`src/rtl/sprite_queue_pkg.sv`:
```
// Shared sprite draw-queue record format, used by both the queue producer and sprite_driver.
package sprite_queue_pkg;

    typedef struct packed {
        logic [7:0]  id;
        logic [15:0] x;
        logic [15:0] y;
        logic [7:0]  scale;
    } sprite_entry_t;

    localparam int SPRITE_REC_BYTES = 6;
    localparam int SPRITE_REC_BITS  = $bits(sprite_entry_t);

endpackage

```
`src/rtl/sprite_queue_fifo.sv`:
```
// Generic first-word-fall-through FIFO; read data valid while !o_empty, write lands after one edge.
// Pushes are dropped when full, pops are ignored when empty, and flush has priority over both.
module sprite_queue_fifo #(
    parameter int WIDTH = 48,
    parameter int DEPTH = 16
) (
    input  logic                     i_clk,
    input  logic                     i_reset,
    input  logic                     i_push,
    input  logic [WIDTH-1:0]         i_wr_dat,
    input  logic                     i_pop,
    input  logic                     i_flush,
    output logic [WIDTH-1:0]         o_rd_dat,
    output logic                     o_full,
    output logic                     o_empty,
    output logic [$clog2(DEPTH):0]   o_count
);
    localparam int AW = $clog2(DEPTH);
    localparam logic [AW:0] FULL_CNT = (AW+1)'(DEPTH);

    logic [WIDTH-1:0] r_mem [DEPTH];
    logic [AW-1:0]    r_wr_ptr;
    logic [AW-1:0]    r_rd_ptr;
    logic [AW:0]      r_count;
    logic             w_push;
    logic             w_pop;

    assign o_full   = (r_count == FULL_CNT);
    assign o_empty  = (r_count == '0);
    assign o_count  = r_count;
    assign o_rd_dat = r_mem[r_rd_ptr];
    assign w_push   = i_push && !o_full;
    assign w_pop    = i_pop && !o_empty;

    always_ff @(posedge i_clk) begin
        if (i_reset || i_flush) begin
            r_wr_ptr <= '0;
            r_rd_ptr <= '0;
            r_count  <= '0;
        end else begin
            if (w_push) r_wr_ptr <= r_wr_ptr + AW'(1);
            if (w_pop)  r_rd_ptr <= r_rd_ptr + AW'(1);
            case ({w_push, w_pop})
                2'b10:   r_count <= r_count + (AW+1)'(1);
                2'b01:   r_count <= r_count - (AW+1)'(1);
                default: r_count <= r_count;
            endcase
        end
    end

    // Storage has no reset so it can map onto distributed RAM.
    always_ff @(posedge i_clk) begin
        if (w_push && !i_flush && !i_reset) r_mem[r_wr_ptr] <= i_wr_dat;
    end

endmodule

```
`src/rtl/sprite_queue.sv`:
```
// Assembles 6-byte sprite commands into records and queues them FWFT; head valid one edge after the last byte.
// in_ready drops only when the sixth byte is pending and the queue is full; it never depends on dequeue.
module sprite_queue
    import sprite_queue_pkg::*;
#(
    parameter int DEPTH = 16
) (
    input  logic                     i_clk,
    input  logic                     i_reset,
    input  logic                     i_in_valid,
    input  logic [7:0]               i_in_data,
    output logic                     o_in_ready,
    input  logic                     i_flush,
    input  logic                     i_sprite_queue_dequeue,
    output logic                     o_sprite_queue_is_empty,
    output logic [7:0]               o_sprite_queue_sprite_id,
    output logic [15:0]              o_sprite_queue_sprite_x,
    output logic [15:0]              o_sprite_queue_sprite_y,
    output logic [7:0]               o_sprite_queue_sprite_scale,
    output logic [$clog2(DEPTH):0]   o_count
);
    localparam logic [2:0] LAST_IDX = 3'(SPRITE_REC_BYTES - 1);

    logic [2:0]                 r_byte_idx;
    logic [39:0]                r_shift;
    logic                       w_accept;
    logic                       w_push;
    logic                       w_full;
    sprite_entry_t              w_wr_entry;
    sprite_entry_t              w_head;
    logic [SPRITE_REC_BITS-1:0] w_rd_dat;

    assign o_in_ready = !(r_byte_idx == LAST_IDX && w_full);
    assign w_accept   = i_in_valid && o_in_ready && !i_flush;
    assign w_push     = w_accept && (r_byte_idx == LAST_IDX);
    // Earlier bytes sit MSB-first in the shift register, matching the packed record order.
    assign w_wr_entry = sprite_entry_t'({r_shift, i_in_data});

    always_ff @(posedge i_clk) begin
        if (i_reset || i_flush) begin
            r_byte_idx <= '0;
        end else if (w_accept) begin
            if (r_byte_idx == LAST_IDX) begin
                r_byte_idx <= '0;
            end else begin
                r_byte_idx <= r_byte_idx + 3'd1;
                r_shift    <= {r_shift[31:0], i_in_data};
            end
        end
    end

    sprite_queue_fifo #(
        .WIDTH (SPRITE_REC_BITS),
        .DEPTH (DEPTH)
    ) u_fifo (
        .i_clk    (i_clk),
        .i_reset  (i_reset),
        .i_push   (w_push),
        .i_wr_dat (w_wr_entry),
        .i_pop    (i_sprite_queue_dequeue),
        .i_flush  (i_flush),
        .o_rd_dat (w_rd_dat),
        .o_full   (w_full),
        .o_empty  (o_sprite_queue_is_empty),
        .o_count  (o_count)
    );

    assign w_head                      = sprite_entry_t'(w_rd_dat);
    assign o_sprite_queue_sprite_id    = w_head.id;
    assign o_sprite_queue_sprite_x     = w_head.x;
    assign o_sprite_queue_sprite_y     = w_head.y;
    assign o_sprite_queue_sprite_scale = w_head.scale;

endmodule

```
`config.mk`:
```
export PLATFORM = ihp-sg13g2
export DESIGN_NAME = sprite_queue
export DESIGN_NICKNAME = d
export VERILOG_FILES = /design/src/rtl/sprite_queue_pkg.sv /design/src/rtl/sprite_queue_fifo.sv /design/src/rtl/sprite_queue.sv
export SDC_FILE = /design/constraint.sdc
export NUM_CORES = 1
export LEC_CHECK = 0
export BUFFER_PORTS_ARGS = -buffer_cell sg13g2_buf_2
export CORE_MARGIN = 20
export CORE_UTILIZATION = 35
export DETAILED_ROUTE_END_ITERATION = 12
export GPL_ROUTABILITY_DRIVEN = 1
export GPL_TIMING_DRIVEN = 1
export HOLD_SLACK_MARGIN = 0.1
export PLACE_DENSITY = 0.53
export SLEW_MARGIN = 10
export SYNTH_ARGS = -nofsm -noshare
export SYNTH_HDL_FRONTEND = slang
export SYNTH_SLANG_ARGS = --single-unit
```
`constraint.sdc`:
```
create_clock -name i_clk -period 2.1 [get_ports i_clk]
set_clock_uncertainty 0.15 [all_clocks]
set_input_delay 0.42 -clock i_clk [delete_from_list [all_inputs] [get_ports i_clk]]
set_output_delay 0.42 -clock i_clk [all_outputs]
set_load 0.02 [all_outputs]
```
# Word level (Yosys, flattened, before mapping)

Memories as Yosys holds them, arrays and structs flattened. A register that Yosys moved wholly into a read port is not among the register bits.
Index checks and enable logic that the tools add are counted.

Add/sub/neg operators: 5
Multiply operators: 0
Div/mod/pow operators: 0
Order comparisons: 0
Eq/ne operators: 4
Shift operators: 0
Mux-type cells: 6
Bitwise gates (word level): 2
Reduce and logical (&&, ||, !) cells: 17

Operator list:

| kind                  | count |
|---|---|
| $pmux W5 S2           | 1 |
| $add A4 B1 Y4 const B | 2 |
| $logic_and A1 B1 Y1   | 8 |
| $mux W4               | 2 |
| $add A5 B1 Y5 const B | 1 |
| $eq A5 B5 Y1 const B  | 1 |
| $logic_not A1 Y1      | 5 |
| $logic_not A5 Y1      | 1 |
| $sub A5 B1 Y5 const B | 1 |
| $add A3 B1 Y3 const B | 1 |
| $eq A3 B3 Y1 const B  | 1 |
| $mux W3               | 1 |
| $reduce_and A3 Y1     | 1 |
| $eq A2 B1 Y1 const B  | 1 |
| $eq A2 B2 Y1 const B  | 1 |
| $mux W1               | 2 |
| $not A1 Y1            | 2 |
| $reduce_bool A2 Y1    | 1 |
| $logic_or A1 B1 Y1    | 1 |

Bits in registers: 56
Bits in latches: 0
Bits in writable memories: 768
Bits in read-only memories: 0
Bits of input ports: 13
Output and inout port bits: 55
Word-level logic and storage cells: 40
Memories: 1

Memory list:

| memory       | depth | bits a word | read ports | clocked after memory_dff | wr ports | line                    | text |
|---|---|---|---|---|---|---|---|
| u_fifo.r_mem | 16    | 48          | 1          | 1                        | 1        | sprite_queue_fifo.sv:21 | `logic [WIDTH-1:0] r_mem [DEPTH];` |

# Depth between registers and ports, before layout

Gate-level depths: netlist (run 1).

Depth after elaboration: 11
Gate-level depth with buffers: 11
Gate-level depth less buffers: 4

# Cells and area by module

From an unflattened synthesis (run 1), not the netlist that was laid out.

Cells, all modules: 2385
Area total of the unflattened synthesis: 69391.7 sq um

Modules (own cells, without submodules):

| module            | instances | cells each | area an instance (sq um) |
|---|---|---|---|
| sprite_queue_fifo | 1         | 2277       | 66162.1 |
| sprite_queue      | 1         | 108        | 3229.6 |

# Least setup slack after synthesis (run 1)

Ideal clock, no wire load.

Kind: reg-to-output
Start point: register (tool-made name)
End point: output port o_sprite_queue_sprite_id[0]
Arrival: 1.161 ns
Required time: 1.530 ns
Setup slack: 0.369 ns
Cell stages (with the launch flop): 7
Buffers on the path: 3
Path through: dfrbpq_1 -> buf_1 -> buf_1 -> buf_2 -> mux4_1 -> a22oi_1 -> nand2_1

RTL lines:

| item      | line               | text |
|---|---|---|
| to (decl) | sprite_queue.sv:16 | `output logic [7:0] o_sprite_queue_sprite_id,` |

==> metrics.md, run 1 <==
| Metric | Value |
|---|---|
| Crit Path Category | `flop to output pin` |
| Height of the die | `483 um` |
| Clock tree from TritonCTS | `done` |
| Crit-path max cell delay | `0.24 ns` |
| Overall power consumption | `around 37 mW` |
| Commonest cells after routing, fill and taps aside | `828 x sg13g2_tiehi, 824 x sg13g2_dfrbpq_1, 811 x sg13g2_mux2_1` |
| Source of the worst register-to-register timing path | `u_fifo.o_count[1]$_SDFFE_PP0P_` |
| Capturing element type of the critical path | `output pin` |
| Clock sinks | `828` |
| Yosys cell types | `31` |
| Final critical path time including I/O delays and setup | `2.09 ns` |
| Taps Inserted | `0` |
| Utilization after layout | `43.9%` |
| Worst setup margin | `approximately 0.005 ns` |
| Final Max Tran Viols | `0` |
| Setup crit end | `o_sprite_queue_sprite_x[5]` |
| Overflow left after global routing | `0` |
| Sequential cell area fraction in the yosys report | `about three fifths` |
| Area inside the core boundary | `between 150000 and 200000 um^2` |
| Total of buffers placed on input and output ports | `67` |
| Number of placement rows | `about 120` |
| Netlist Area Pre-Place | `between 60000 and 70000 um^2` |
| Setup TNS | `0 ns` |
| Warnings from Yosys | `1` |
| Clock Tree Buf Depth | `3` |
| Post-Syn Instances | `2397` |
| Maximum fanout along the worst path | `8` |
| CP max stage cell | `sg13g2_mux4_1` |
| DR pass1 iterations | `4` |
| Remaining number of nets flagged by the antenna check after routing | `0` |
| Post-Layout Cell Count | `about 3.6k` |
| Hold Vio Cnt, Final | `0` |
| Half-perimeter wire length after placement | `around 100 mm` |
| Max-fanout violation count | `1` |
| Pre-CTS setup slack | `-0.0240 ns` |
| Total Metal4 wirelength after detailed routing | `537 um` |
| Ordered list of cells on the worst path | `buf_8 > buf_16 > buf_16 > buf_1 > mux4_1 > a22oi_1 > nand2_2 > buf_8` |
| H-tree lvl count | `4` |
| Top-level I/O count | `68` |
| Clk root buf | `sg13g2_buf_16` |
| Antenna violations before repair | `0` |
| Startpoint Class | `flop` |
| Min-Delay Path Class | `flop to flop` |
| Max frequency | `477 MHz` |
| Ant. Diodes | `0` |
| Starting DRT DRC Count | `642` |
| Global-route wire length before repair | `approximately 200 mm` |
| RSZ-0062 raised after global routing | `yes` |
| Placed cell count | `approximately 3.4k` |
| Clock slew at reported path FFs | `roughly 0.020 ns` |
| Leak pwr | `about 7500 nW` |
| R2R setup slack | `approximately 0.21 ns` |
| Peak supply drop | `about 15000 uV` |
| Post-synthesis to final-layout area growth | `24.2%` |
| Power per cell area | `434 nW/um^2` |
| Number of nets in the final layout | `3595` |
| Wl on Metal2 | `~74 mm` |
| Slew Limit Headroom | `85.8%` |
| Most common cell after layout, fill and taps aside | `sg13g2_tiehi` |
| Final clock period utilization by the worst path | `99.8%` |
| Die width | `483 um` |
| Routability cong. | `between 0.4 and 0.5` |
| Average detailed-routed wire length per instance | `38.0 um` |
| Number of remaining DRC errors | `0` |
| WL final | `between 100 and 150 mm` |
| Metal3 Routed Length | `62.0 mm` |
| Starting utilization of the core area | `35.4%` |
| Yosys reg bits | `a little over 800` |
| Arrival time at the worst endpoint | `1.52 ns` |
| GRT Resource Usage Total | `7.48%` |
| Outcome | `finished, violations left` |
| Count of cells along the worst register-to-register path | `7` |
| Post-DR vias/cell | `5.96` |
| Data required time of the worst path | `1.53 ns` |
| Number of violations of the max-capacitance limit | `0` |
| Average cell area after synthesis | `around 29 um^2` |
| Insertion delay to the later sink of the worst-skew pair | `between 0.3 and 0.4 ns` |
| Maximum number of pins on one net before global-route repair | `17` |
| Proportion of layout cells with a drive suffix above 1 | `14.1%` |
| Worst-margin pin slew | `0.356 ns` |
| Die Area | `233000 um^2` |
| Setup violations, final | `0` |
| Number of buffers created by CTS | `121` |
| Number of global-route vias before repair | `24.1k` |
| Endpoint of the lowest-slack register-to-register path | `u_fifo.r_mem[10][12]$_DFFE_PP_` |
| Total via count after detailed routing | `around 21k` |
| Violated checks | `fanout limit` |
-- critical path, delay by kind of cell (launching register included) --
kind | cells | cell delay [ns]
flip-flops | 1 | 0.20
AO/OA/AOI/OAI | 1 | 0.10
buffers and inverters | 5 | 0.47
AND/OR/NAND/NOR | 1 | 0.16
multiplexers | 1 | 0.24
-- logic make-up (layout without fill, tap and decap cells) --
group | count (synthesis) | after routing | share of synthesized area (%)
AND/OR/NAND/NOR | 138 | 138 | 1.82
flip-flops | 828 | 828 | 59.1
buffers and inverters | 303 | 668 | 5.08
other | 1 | 828 | 0.0106
AO/OA/AOI/OAI | 120 | 120 | 1.87
multiplexers | 1003 | 1003 | 32.1
XOR/XNOR | 4 | 4 | 0.0845
-- per-stage QoR --
stage               hold slack, ns  area (um^2)
floorplan                    0.137        74700
global placement             0.156        76100
detailed placement           0.159        76100
CTS                          0.107        83900
global route                 0.119        85300
finish                       0.165        85300
-- flip-flops by register name, summed over array words and instances, names as in the netlist, named ones only --
signal           flops
u_fifo.r_mem       768
u_fifo.o_count       5
u_fifo.r_wr_ptr      4
u_fifo.r_rd_ptr      4
r_byte_idx           3
r_shift             40
-- layout make-up --
class,instances,area [um^2]
flip-flops and latches,828,40600
tie cells,828,6010
clock buffers,129,5850
clock inverters,1,10.9
fillers,10800,109000
repair buffers,528,8000
inverters,10,54.4
multi-input cells,1265,24800
-- power by group --
part | switching, mW | internal (mW)
sequential | 0.342 | 21.8
combinational | 0.971 | 0.324
clock | 4.74 | 8.91
-- repair_timing --
item,4_1_cts,5_1_grt
hold endpoints to repair,20,0
pin swaps,74,69
setup endpoints to repair,49,49
hold buffers,9,0
gates cloned,0,0
setup buffers,16,44
resized for setup,183,107
-- worst min-delay path by stage --
stage                                          startpoint  depth (start not counted)  slack [ns]                               to
after detailed placement  u_fifo.r_rd_ptr[3]$_SDFFE_PP0P_                          2        0.16  u_fifo.r_rd_ptr[3]$_SDFFE_PP0P_
after CTS                                         i_flush                          4        0.11   u_fifo.o_count[4]$_SDFFE_PP0P_
after global routing                              i_flush                          4        0.12   u_fifo.o_count[4]$_SDFFE_PP0P_
after floorplan                r_byte_idx[0]$_SDFFE_PP0P_                          2        0.14       r_byte_idx[0]$_SDFFE_PP0P_
after global placement         r_byte_idx[0]$_SDFFE_PP0P_                          2        0.16       r_byte_idx[0]$_SDFFE_PP0P_
final                       u_fifo.r_mem[15][5]$_DFFE_PP_                          1        0.16    u_fifo.r_mem[15][5]$_DFFE_PP_
-- cell usage after synthesis (all sizes together) --
| cell type | instances | share of area [%] |
|---|---|---|
| a21o | 1 | 0.018 |
| a21oi | 9 | 0.12 |
| a221oi | 3 | 0.063 |
| a22oi | 97 | 1.5 |
| and2 | 3 | 0.040 |
| and3 | 2 | 0.037 |
| buf | 293 | 5.0 |
| dfrbpq | 828 | 59 |
| inv | 10 | 0.079 |
| mux2 | 811 | 21 |
| mux4 | 192 | 11 |
| nand2 | 54 | 0.57 |
| nand2b | 2 | 0.026 |
| nand3 | 20 | 0.26 |
| nand3b | 4 | 0.074 |
| nand4 | 1 | 0.016 |
| nor2 | 18 | 0.19 |
| nor2b | 3 | 0.040 |
| nor3 | 11 | 0.15 |
| nor4 | 11 | 0.25 |
| o21ai | 10 | 0.13 |
| or2 | 2 | 0.026 |
| or3 | 3 | 0.055 |
| or4 | 4 | 0.085 |
| tiehi | 1 | 0.011 |
| xnor2 | 4 | 0.085 |
-- routing by layer --
layer	vias up	share of wire, %	GRT usage, %
Metal1	11300	-	-
Metal3	126	45	12.6
Metal4	2	0.39	0.00530
Metal2	10000	54	17.8
Metal5	-	0.0044	0
Power figures use the tool's default switching activity.
==> inputs of run 2 (changes only) <==
--- a/config.mk
+++ b/config.mk
@@ -7,12 +7,12 @@
 export LEC_CHECK = 0
 export BUFFER_PORTS_ARGS = -buffer_cell sg13g2_buf_2
 export CORE_MARGIN = 20
-export CORE_UTILIZATION = 35
+export CORE_UTILIZATION = 61
 export DETAILED_ROUTE_END_ITERATION = 12
 export GPL_ROUTABILITY_DRIVEN = 1
 export GPL_TIMING_DRIVEN = 1
 export HOLD_SLACK_MARGIN = 0.1
-export PLACE_DENSITY = 0.53
+export PLACE_DENSITY = 0.84
 export SLEW_MARGIN = 10
 export SYNTH_ARGS = -nofsm -noshare
 export SYNTH_HDL_FRONTEND = slang
==> run 2 against run 1 <==
  * The flow still finishes with violations (fanout limit)
  * Die area shrank 40%
  * Maximum frequency rose by 0.76%
  * Combinational power is 7% higher
  * Register-to-register slack lost 0.03 ns
  * Hold slack improved by 0.00062 ns
  * Utilization grew 31 points
  * Highest routed layer unchanged
==> metrics.md, run 2 (synthesized netlist as in run 1, its figures left out) <==
| Metric | Value |
|---|---|
| Leak pwr | `~2500 nW` |
| Clock Tree Buf Depth | `3` |
| Violated checks | `fanout limit` |
| Hold Vio Cnt, Final | `0` |
| Setup TNS | `0 ns` |
| Register containing the most flip-flops in the final layout | `u_fifo.r_mem` |
| Total via count after detailed routing | `22.7k` |
| Proportion of layout cells with a drive suffix above 1 | `12.5%` |
| Placed cell count | `3379` |
| GRT Resource Usage Total | `11.9%` |
| Number of placement rows | `between 80 and 90` |
| Outcome | `finished, violations left` |
| Global-route wire length before repair | `196 mm` |
| Worst setup margin | `about 0.021 ns` |
| Number of nets in the final layout | `3546` |
| Overall power consumption | `37.0 mW` |
| Area post-placement | `between 70000 and 80000 um^2` |
| Most common cell after layout, fill and taps aside | `sg13g2_tiehi` |
| Total of buffers placed on input and output ports | `67` |
| Maximum number of pins on one net before global-route repair | `17` |
| Peak supply drop | `6530 uV` |
| Final Max Tran Viols | `0` |
| Metal3 Routed Length | `55.5 mm` |
| Metal4 demand-to-capacity share in global routing | `0.131%` |
| Arrival time at the worst endpoint | `1.51 ns` |
| Clock tree from TritonCTS | `done` |
| Wl on Metal2 | `a little over 70 mm` |
| Post-synthesis to final-layout area growth | `21.1%` |
| Number of buffers created by CTS | `121` |
| Top-level I/O count | `about 70` |
| GR Metal2 Demand/Resource | `30.3%` |
| Height of the die | `between 300 and 400 um` |
| Global-route layer with the greatest usage | `Metal2` |
| Number of cells on the worst hold path | `1` |
| Number of remaining DRC errors | `0` |
| Commonest cells after routing, fill and taps aside | `828 x sg13g2_tiehi, 826 x sg13g2_dfrbpq_1, 811 x sg13g2_mux2_1` |
| Final critical path time including I/O delays and setup | `2.08 ns` |
| Number of global-route vias before repair | `24.2k` |
| Worst hold path startpoint | `u_fifo.r_mem[8][44]$_DFFE_PP_` |
| Area occupied by multi-input gates | `24800 um^2` |
| Power per cell area | `444 nW/um^2` |
| Max-fanout violation count | `1` |
| Pre-CTS setup slack | `0.0629 ns` |
| Combined flip-flop and latch cell area | `40600 um^2` |
| Data required time of the worst path | `1.53 ns` |
| Post-Layout Cell Count | `roughly 3.5k` |
| Startpoint Class | `flop` |
| Worst-margin pin slew | `0.375 ns` |
| Final design area excluding fillers | `83200 um^2` |
| Min-Delay Path Class | `flop to flop` |
| Max frequency | `~480 MHz` |
| Number of fill cells in the layout | `between 3k and 4k` |
| Final clock period utilization by the worst path | `99.0%` |
| Area inside the core boundary | `111000 um^2` |
| Clock sinks | `828` |
| Count of cells along the worst register-to-register path | `6` |
| Clk root buf | `sg13g2_buf_16` |
| Die width | `376 um` |
| Die Area | `141000 um^2` |
| DR pass1 iterations | `5` |
| Total Metal4 wirelength after detailed routing | `3.70 mm` |
| Remaining number of nets flagged by the antenna check after routing | `0` |
| Average detailed-routed wire length per instance | `37.2 um` |
| Metal3 routing resource usage after global routing | `18.3%` |
| Routability cong. | `a little under 0.5` |
| Maximum fanout along the worst path | `8` |
| R2R setup slack | `0.18 ns` |
| Insertion delay to the later sink of the worst-skew pair | `roughly 0.37 ns` |
| H-tree lvl count | `4` |
| RSZ-0062 raised after global routing | `yes` |
| Taps Inserted | `0` |
| Post-DR vias/cell | `6.40` |
| Minimum hold slack | `between 0.15 and 0.2 ns` |
| Source of the worst register-to-register timing path | `r_byte_idx[1]$_SDFFE_PP0P_` |
| Max FFs per register | `768` |
| Min-Delay Endpoint | `u_fifo.r_mem[8][44]$_DFFE_PP_` |
| Starting DRT DRC Count | `1275` |
| Overflow left after global routing | `0` |
| Half-perimeter wire length after placement | `93.7 mm` |
| Crit Path Category | `flop to output pin` |
| Endpoint of the lowest-slack register-to-register path | `u_fifo.r_mem[12][11]$_DFFE_PP_` |
| WL final | `about 130 mm` |
| Utilization after layout | `74.6%` |
| Ant. Diodes | `0` |
| Slew Limit Headroom | `85.0%` |
| Setup violations, final | `0` |
| Clock slew at reported path FFs | `0.02 ns` |
| Antenna violations before repair | `0` |
| Number of violations of the max-capacitance limit | `0` |
| Starting utilization of the core area | `61.6%` |
| Capturing element type of the critical path | `output pin` |
## run 2: cell count changes in the layout (fill, tap and decap cells not counted), sizes merged
cell         before  now
dlygate4sd3       9    6
buf             648  602
## run 2: critical path, stage by stage, from the launching register on
cell and delay [ns]:
sg13g2_dfrbpq_2 0.22, sg13g2_buf_16 0.11, sg13g2_buf_16 0.09, sg13g2_buf_16 0.07, sg13g2_buf_16 0.08, sg13g2_mux4_1 0.23
sg13g2_a22oi_1 0.13, sg13g2_nand2_2 0.12, sg13g2_buf_8 0.10
## run 2: final cells by class
type                    count  share of cell area (%)
flip-flops and latches    828                    48.8
inverters                  10                  0.0655
repair buffers            479                    7.11
clock buffers             129                    7.04
multi-input cells        1265                    29.8
tie cells                 828                    7.23
clock inverters             1                  0.0131
## run 2: how the worst max path moves through the flow
stage                                     end  slack [ns]  cells past startpoint
3_3_place_gp   u_fifo.r_mem[15][39]$_DFFE_PP_        0.13                      7
3_5_place_dp    u_fifo.r_mem[2][33]$_DFFE_PP_        0.06                      7
5_1_grt            o_sprite_queue_sprite_y[1]       -0.17                      8
4_1_cts           o_sprite_queue_sprite_id[4]       -0.06                      8
2_1_floorplan     o_sprite_queue_sprite_id[0]        0.37                      6
6_report          o_sprite_queue_sprite_x[14]        0.02                      8
## run 2: metal layers
layer / vias up / share of wire (%)
Metal4: 15 / 2.8
Metal1: 11200 / -
Metal5: - / 0.10
Metal2: 10900 / 55
Metal3: 532 / 42
## run 2: report_power, final
group | switching [mW] | internal [mW] | total (mW)
registers | 0.318 | 21.8 | 22.1
clock network | 4.59 | 8.91 | 13.5
logic | 1.05 | 0.333 | 1.39
## run 2: repair_timing
action | CTS | global route
pin swaps | 32 | 38
cloned | 0 | 0
hold endpoints to repair | 9 | 0
setup endpoints to repair | 48 | 48
gates resized for setup | 118 | 54
setup buffers | 3 | 22
hold buffers | 6 | 0
==> inputs of run 3 (changes only) <==
--- a/config.mk
+++ b/config.mk
@@ -10,10 +10,10 @@
 export CORE_UTILIZATION = 61
 export DETAILED_ROUTE_END_ITERATION = 12
 export GPL_ROUTABILITY_DRIVEN = 1
-export GPL_TIMING_DRIVEN = 1
 export HOLD_SLACK_MARGIN = 0.1
 export PLACE_DENSITY = 0.84
 export SLEW_MARGIN = 10
 export SYNTH_ARGS = -nofsm -noshare
 export SYNTH_HDL_FRONTEND = slang
+export SYNTH_HIERARCHICAL = 1
 export SYNTH_SLANG_ARGS = --single-unit
==> run 3 against run 2 <==
  * The flow still finishes with violations (fanout limit)
  * Non-clock buffer count grew 24
  * Combinational power is essentially flat
  * Total power is 0.19% higher
  * Utilization rose by 1.1 points
  * First-iteration DRC count is 3.9% higher
  * Clock power about the same
  * Synthesized area grew 1.0%
  * Largest power group unchanged
  * Highest routed layer unchanged
==> metrics.md, run 3 <==
| Metric | Value |
|---|---|
| Slew Limit Headroom | `86.7%` |
| Routability cong. | `0.485` |
| Proportion of layout cells with a drive suffix above 1 | `14.0%` |
| Total via count after detailed routing | `22.8k` |
| Startpoint Class | `flop` |
| Capturing element type of the critical path | `output pin` |
| Main area contributors after synthesis | `sg13g2_dfrbpq_1 58%, sg13g2_mux2_1 21%, sg13g2_mux4_1 11%, sg13g2_buf_8 1.8%, sg13g2_buf_16 1.7%` |
| Setup TNS | `0 ns` |
| Overflow left after global routing | `0` |
| Crit Path Category | `flop to output pin` |
| Top-area cell type share of the netlist area | `58.5%` |
| Combinational share of power | `3.8%` |
| Register containing the most flip-flops in the final layout | `u_fifo/r_mem` |
| Taps Inserted | `0` |
| R2R setup slack | `about 0.090 ns` |
| Starting utilization of the core area | `61.9%` |
| Yosys cell types | `39` |
| Most frequent cell after synthesis | `sg13g2_dfrbpq_1` |
| Half-perimeter wire length after placement | `~93 mm` |
| Count of cells along the worst register-to-register path | `9` |
| Crit path top cell by count | `sg13g2_buf_8` |
| Netlist Area Pre-Place | `69400 um^2` |
| Yosys reg bits | `828` |
| Final Max Tran Viols | `0` |
| Clock Tree Buf Depth | `3` |
| Synth area leader | `sg13g2_dfrbpq_1` |
| Hold Vio Cnt, Final | `0` |
| Worst setup margin | `approximately 0.015 ns` |
| Switching Share | `between 15 and 20%` |
| WL final | `approximately 140 mm` |
| Area post-placement | `76500 um^2` |
| Maximum number of pins on one net before global-route repair | `17` |
| Number of cells on the worst hold path | `1` |
| Clk root buf | `sg13g2_buf_16` |
| Sequential fraction of design power | `between 50 and 60%` |
| Number of buffers created by CTS | `121` |
| Main flop type after synthesis | `sg13g2_dfrbpq_1` |
| Source of the worst register-to-register timing path | `u_fifo/o_count[0]$_SDFFE_PP0P_` |
| Wl on Metal2 | `73.2 mm` |
| Crit-path max cell delay | `about 0.26 ns` |
| Clock tree from TritonCTS | `done` |
| Warnings from Yosys | `4` |
| Metal3 Routed Length | `57.3 mm` |
| Worst-margin pin slew | `~0.33 ns` |
| Starting DRT DRC Count | `1325` |
| Leak pwr | `2490 nW` |
| RSZ-0062 raised after global routing | `yes` |
| Insertion delay to the later sink of the worst-skew pair | `0.35 ns` |
| Remaining number of nets flagged by the antenna check after routing | `0` |
| Arrival time at the worst endpoint | `1.51 ns` |
| Maximum fanout along the worst path | `7` |
| Post-DR vias/cell | `6.42` |
| Internal | `31.0 mW` |
| Commonest cells after routing, fill and taps aside | `828 x sg13g2_tiehi, 826 x sg13g2_dfrbpq_1, 811 x sg13g2_mux2_1` |
| Setup crit end | `o_sprite_queue_sprite_y[15]` |
| Sequential cell area fraction in the yosys report | `58.5%` |
| Area inside the core boundary | `112000 um^2` |
| Overall power consumption | `37.0 mW` |
| DR pass1 iterations | `5` |
| Violated checks | `fanout limit` |
| Total of buffers placed on input and output ports | `67` |
| H-tree lvl count | `4` |
| Average cell area after synthesis | `29.1 um^2` |
| Number of remaining DRC errors | `0` |
| Antenna violations before repair | `0` |
| Outcome | `finished, violations left` |
| Number of violations of the max-capacitance limit | `0` |
| Number of global-route vias before repair | `24.2k` |
| Final design area excluding fillers | `84800 um^2` |
| Data required time of the worst path | `1.53 ns` |
| Final critical path time including I/O delays and setup | `about 2.1 ns` |
| GRT Resource Usage Total | `11.8%` |
| Ordered list of cells on the worst path | `buf_8 > buf_4 > mux4_1 > a22oi_1 > nand2_2 > buf_8` |
| Final clock period utilization by the worst path | `between 90% and 100%` |
| Setup violations, final | `0` |
| Global-route wire length before repair | `195 mm` |
| Max frequency | `480 MHz` |
| Max-fanout violation count | `1` |
| Clock network fraction of design power | `36.5%` |
| Number of placement rows | `88` |
| Clock slew at reported path FFs | `0.02 ns` |
| Min-Delay Path Class | `flop to flop` |
| Most common cell after layout, fill and taps aside | `sg13g2_tiehi` |
| Ant. Diodes | `0` |
| Post-synthesis to final-layout area growth | `22.3%` |
| Average detailed-routed wire length per instance | `38.1 um` |
| CP max stage cell | `sg13g2_mux4_1` |
| Height of the die | `roughly 380 um` |
| Pre-CTS setup slack | `-0.192 ns` |
| Max FFs per register | `about 770` |
| Switching power | `6.04 mW` |
| Die Area | `142000 um^2` |
| Most numerous cell types in the synthesized netlist | `828 x sg13g2_dfrbpq_1, 811 x sg13g2_mux2_1, 192 x sg13g2_mux4_1, 161 x sg13g2_buf_1, 96 x sg13g2_a22oi_1` |
| Number of fill cells in the layout | `3768` |
| Peak supply drop | `18600 uV` |
| Number of nets in the final layout | `3565` |
| Endpoint of the lowest-slack register-to-register path | `u_fifo/r_mem[8][1]$_DFFE_PP_` |
| Total Metal4 wirelength after detailed routing | `5.21 mm` |
| Power per cell area | `436 nW/um^2` |
| Top-level I/O count | `68` |
| Post-Syn Instances | `2385` |
| Clock sinks | `slightly above 800` |
| Die width | `377 um` |
-- run 3: final cells by class --
class                   instances  area, um^2  share of cell area [%]
multi-input cells            1260       24800                    29.2
clock buffers                 129        5850                    6.90
flip-flops and latches        828       40600                    47.8
tie cells                     828        6010                    7.08
clock inverters                 1        10.9                  0.0128
inverters                      10        56.2                  0.0663
repair buffers                503        7600                    8.96
-- run 3: how the worst min path moves through the flow --
stage / from / endpoint / slack, ns
after detailed placement: u_fifo/r_mem[0][20]$_DFFE_PP_ / u_fifo/r_mem[0][20]$_DFFE_PP_ / 0.16
after global placement: u_fifo/r_mem[14][24]$_DFFE_PP_ / u_fifo/r_mem[14][24]$_DFFE_PP_ / 0.16
after global routing: i_in_data[3] / u_fifo/r_mem[2][3]$_DFFE_PP_ / 0.12
after CTS: i_in_data[2] / u_fifo/r_mem[4][2]$_DFFE_PP_ / 0.12
final: u_fifo/r_mem[13][38]$_DFFE_PP_ / u_fifo/r_mem[13][38]$_DFFE_PP_ / 0.16
after floorplan: u_fifo/r_rd_ptr[3]$_SDFFE_PP0P_ / flop / 0.14
-- run 3: metal layers --
layer	part of all wire [%]	GRT usage (%)	vias up
Metal5	0.021	0	-
Metal4	3.8	0.189	6
Metal3	42	18.5	660
Metal2	54	29.6	11000
Metal1	-	-	11200
-- run 3: per-stage QoR --
stage,hold slack (ns),cells,util (%)
after detailed placement,0.159,3381,68.2
after floorplan,0.135,3211,-
after CTS,0.119,3516,74.3
after global placement,0.157,3381,68.2
final,0.164,3559,75.7
after global routing,0.118,3559,75.7
-- run 3: repair_timing --
item,CTS,global route
gates resized for setup,128,127
pin swaps,12,46
endpoints found under the setup margin,84,558
hold endpoints to repair,8,0
hold buffers,3,0
setup buffers,2,43
-- run 3: cell families (layout without fill, tap and decap cells) --
| family | after synthesis | count (layout) | share of synthesized area (%) |
|---|---|---|---|
| other | 2 | 828 | 0.0209 |
| XOR/XNOR | 3 | 3 | 0.0628 |
| AO/OA/AOI/OAI | 122 | 122 | 1.87 |
| AND/OR/NAND/NOR | 132 | 132 | 1.75 |
| multiplexers | 1003 | 1003 | 31.7 |
| buffers and inverters | 295 | 643 | 6.09 |
| flip-flops | 828 | 828 | 58.5 |
-- run 3: power by group through the flow --
stage	registers [mW]	clock network (mW)	logic, mW
2_1_floorplan	22.0	0	1.01
3_3_place_gp	22.3	0	1.22
3_5_place_dp	22.3	0	1.28
4_1_cts	22.1	13.5	1.31
5_1_grt	22.1	14.1	1.53
6_report	22.1	13.5	1.40
-- run 3: critical path, delay by kind of cell (launching register included) --
family / cells / cell delay [ns]
muxes: 1 / 0.26
AOI/OAI and AO/OA: 1 / 0.17
DFF: 1 / 0.21
and+or+nand+nor: 1 / 0.17
buffers and inverters: 3 / 0.36
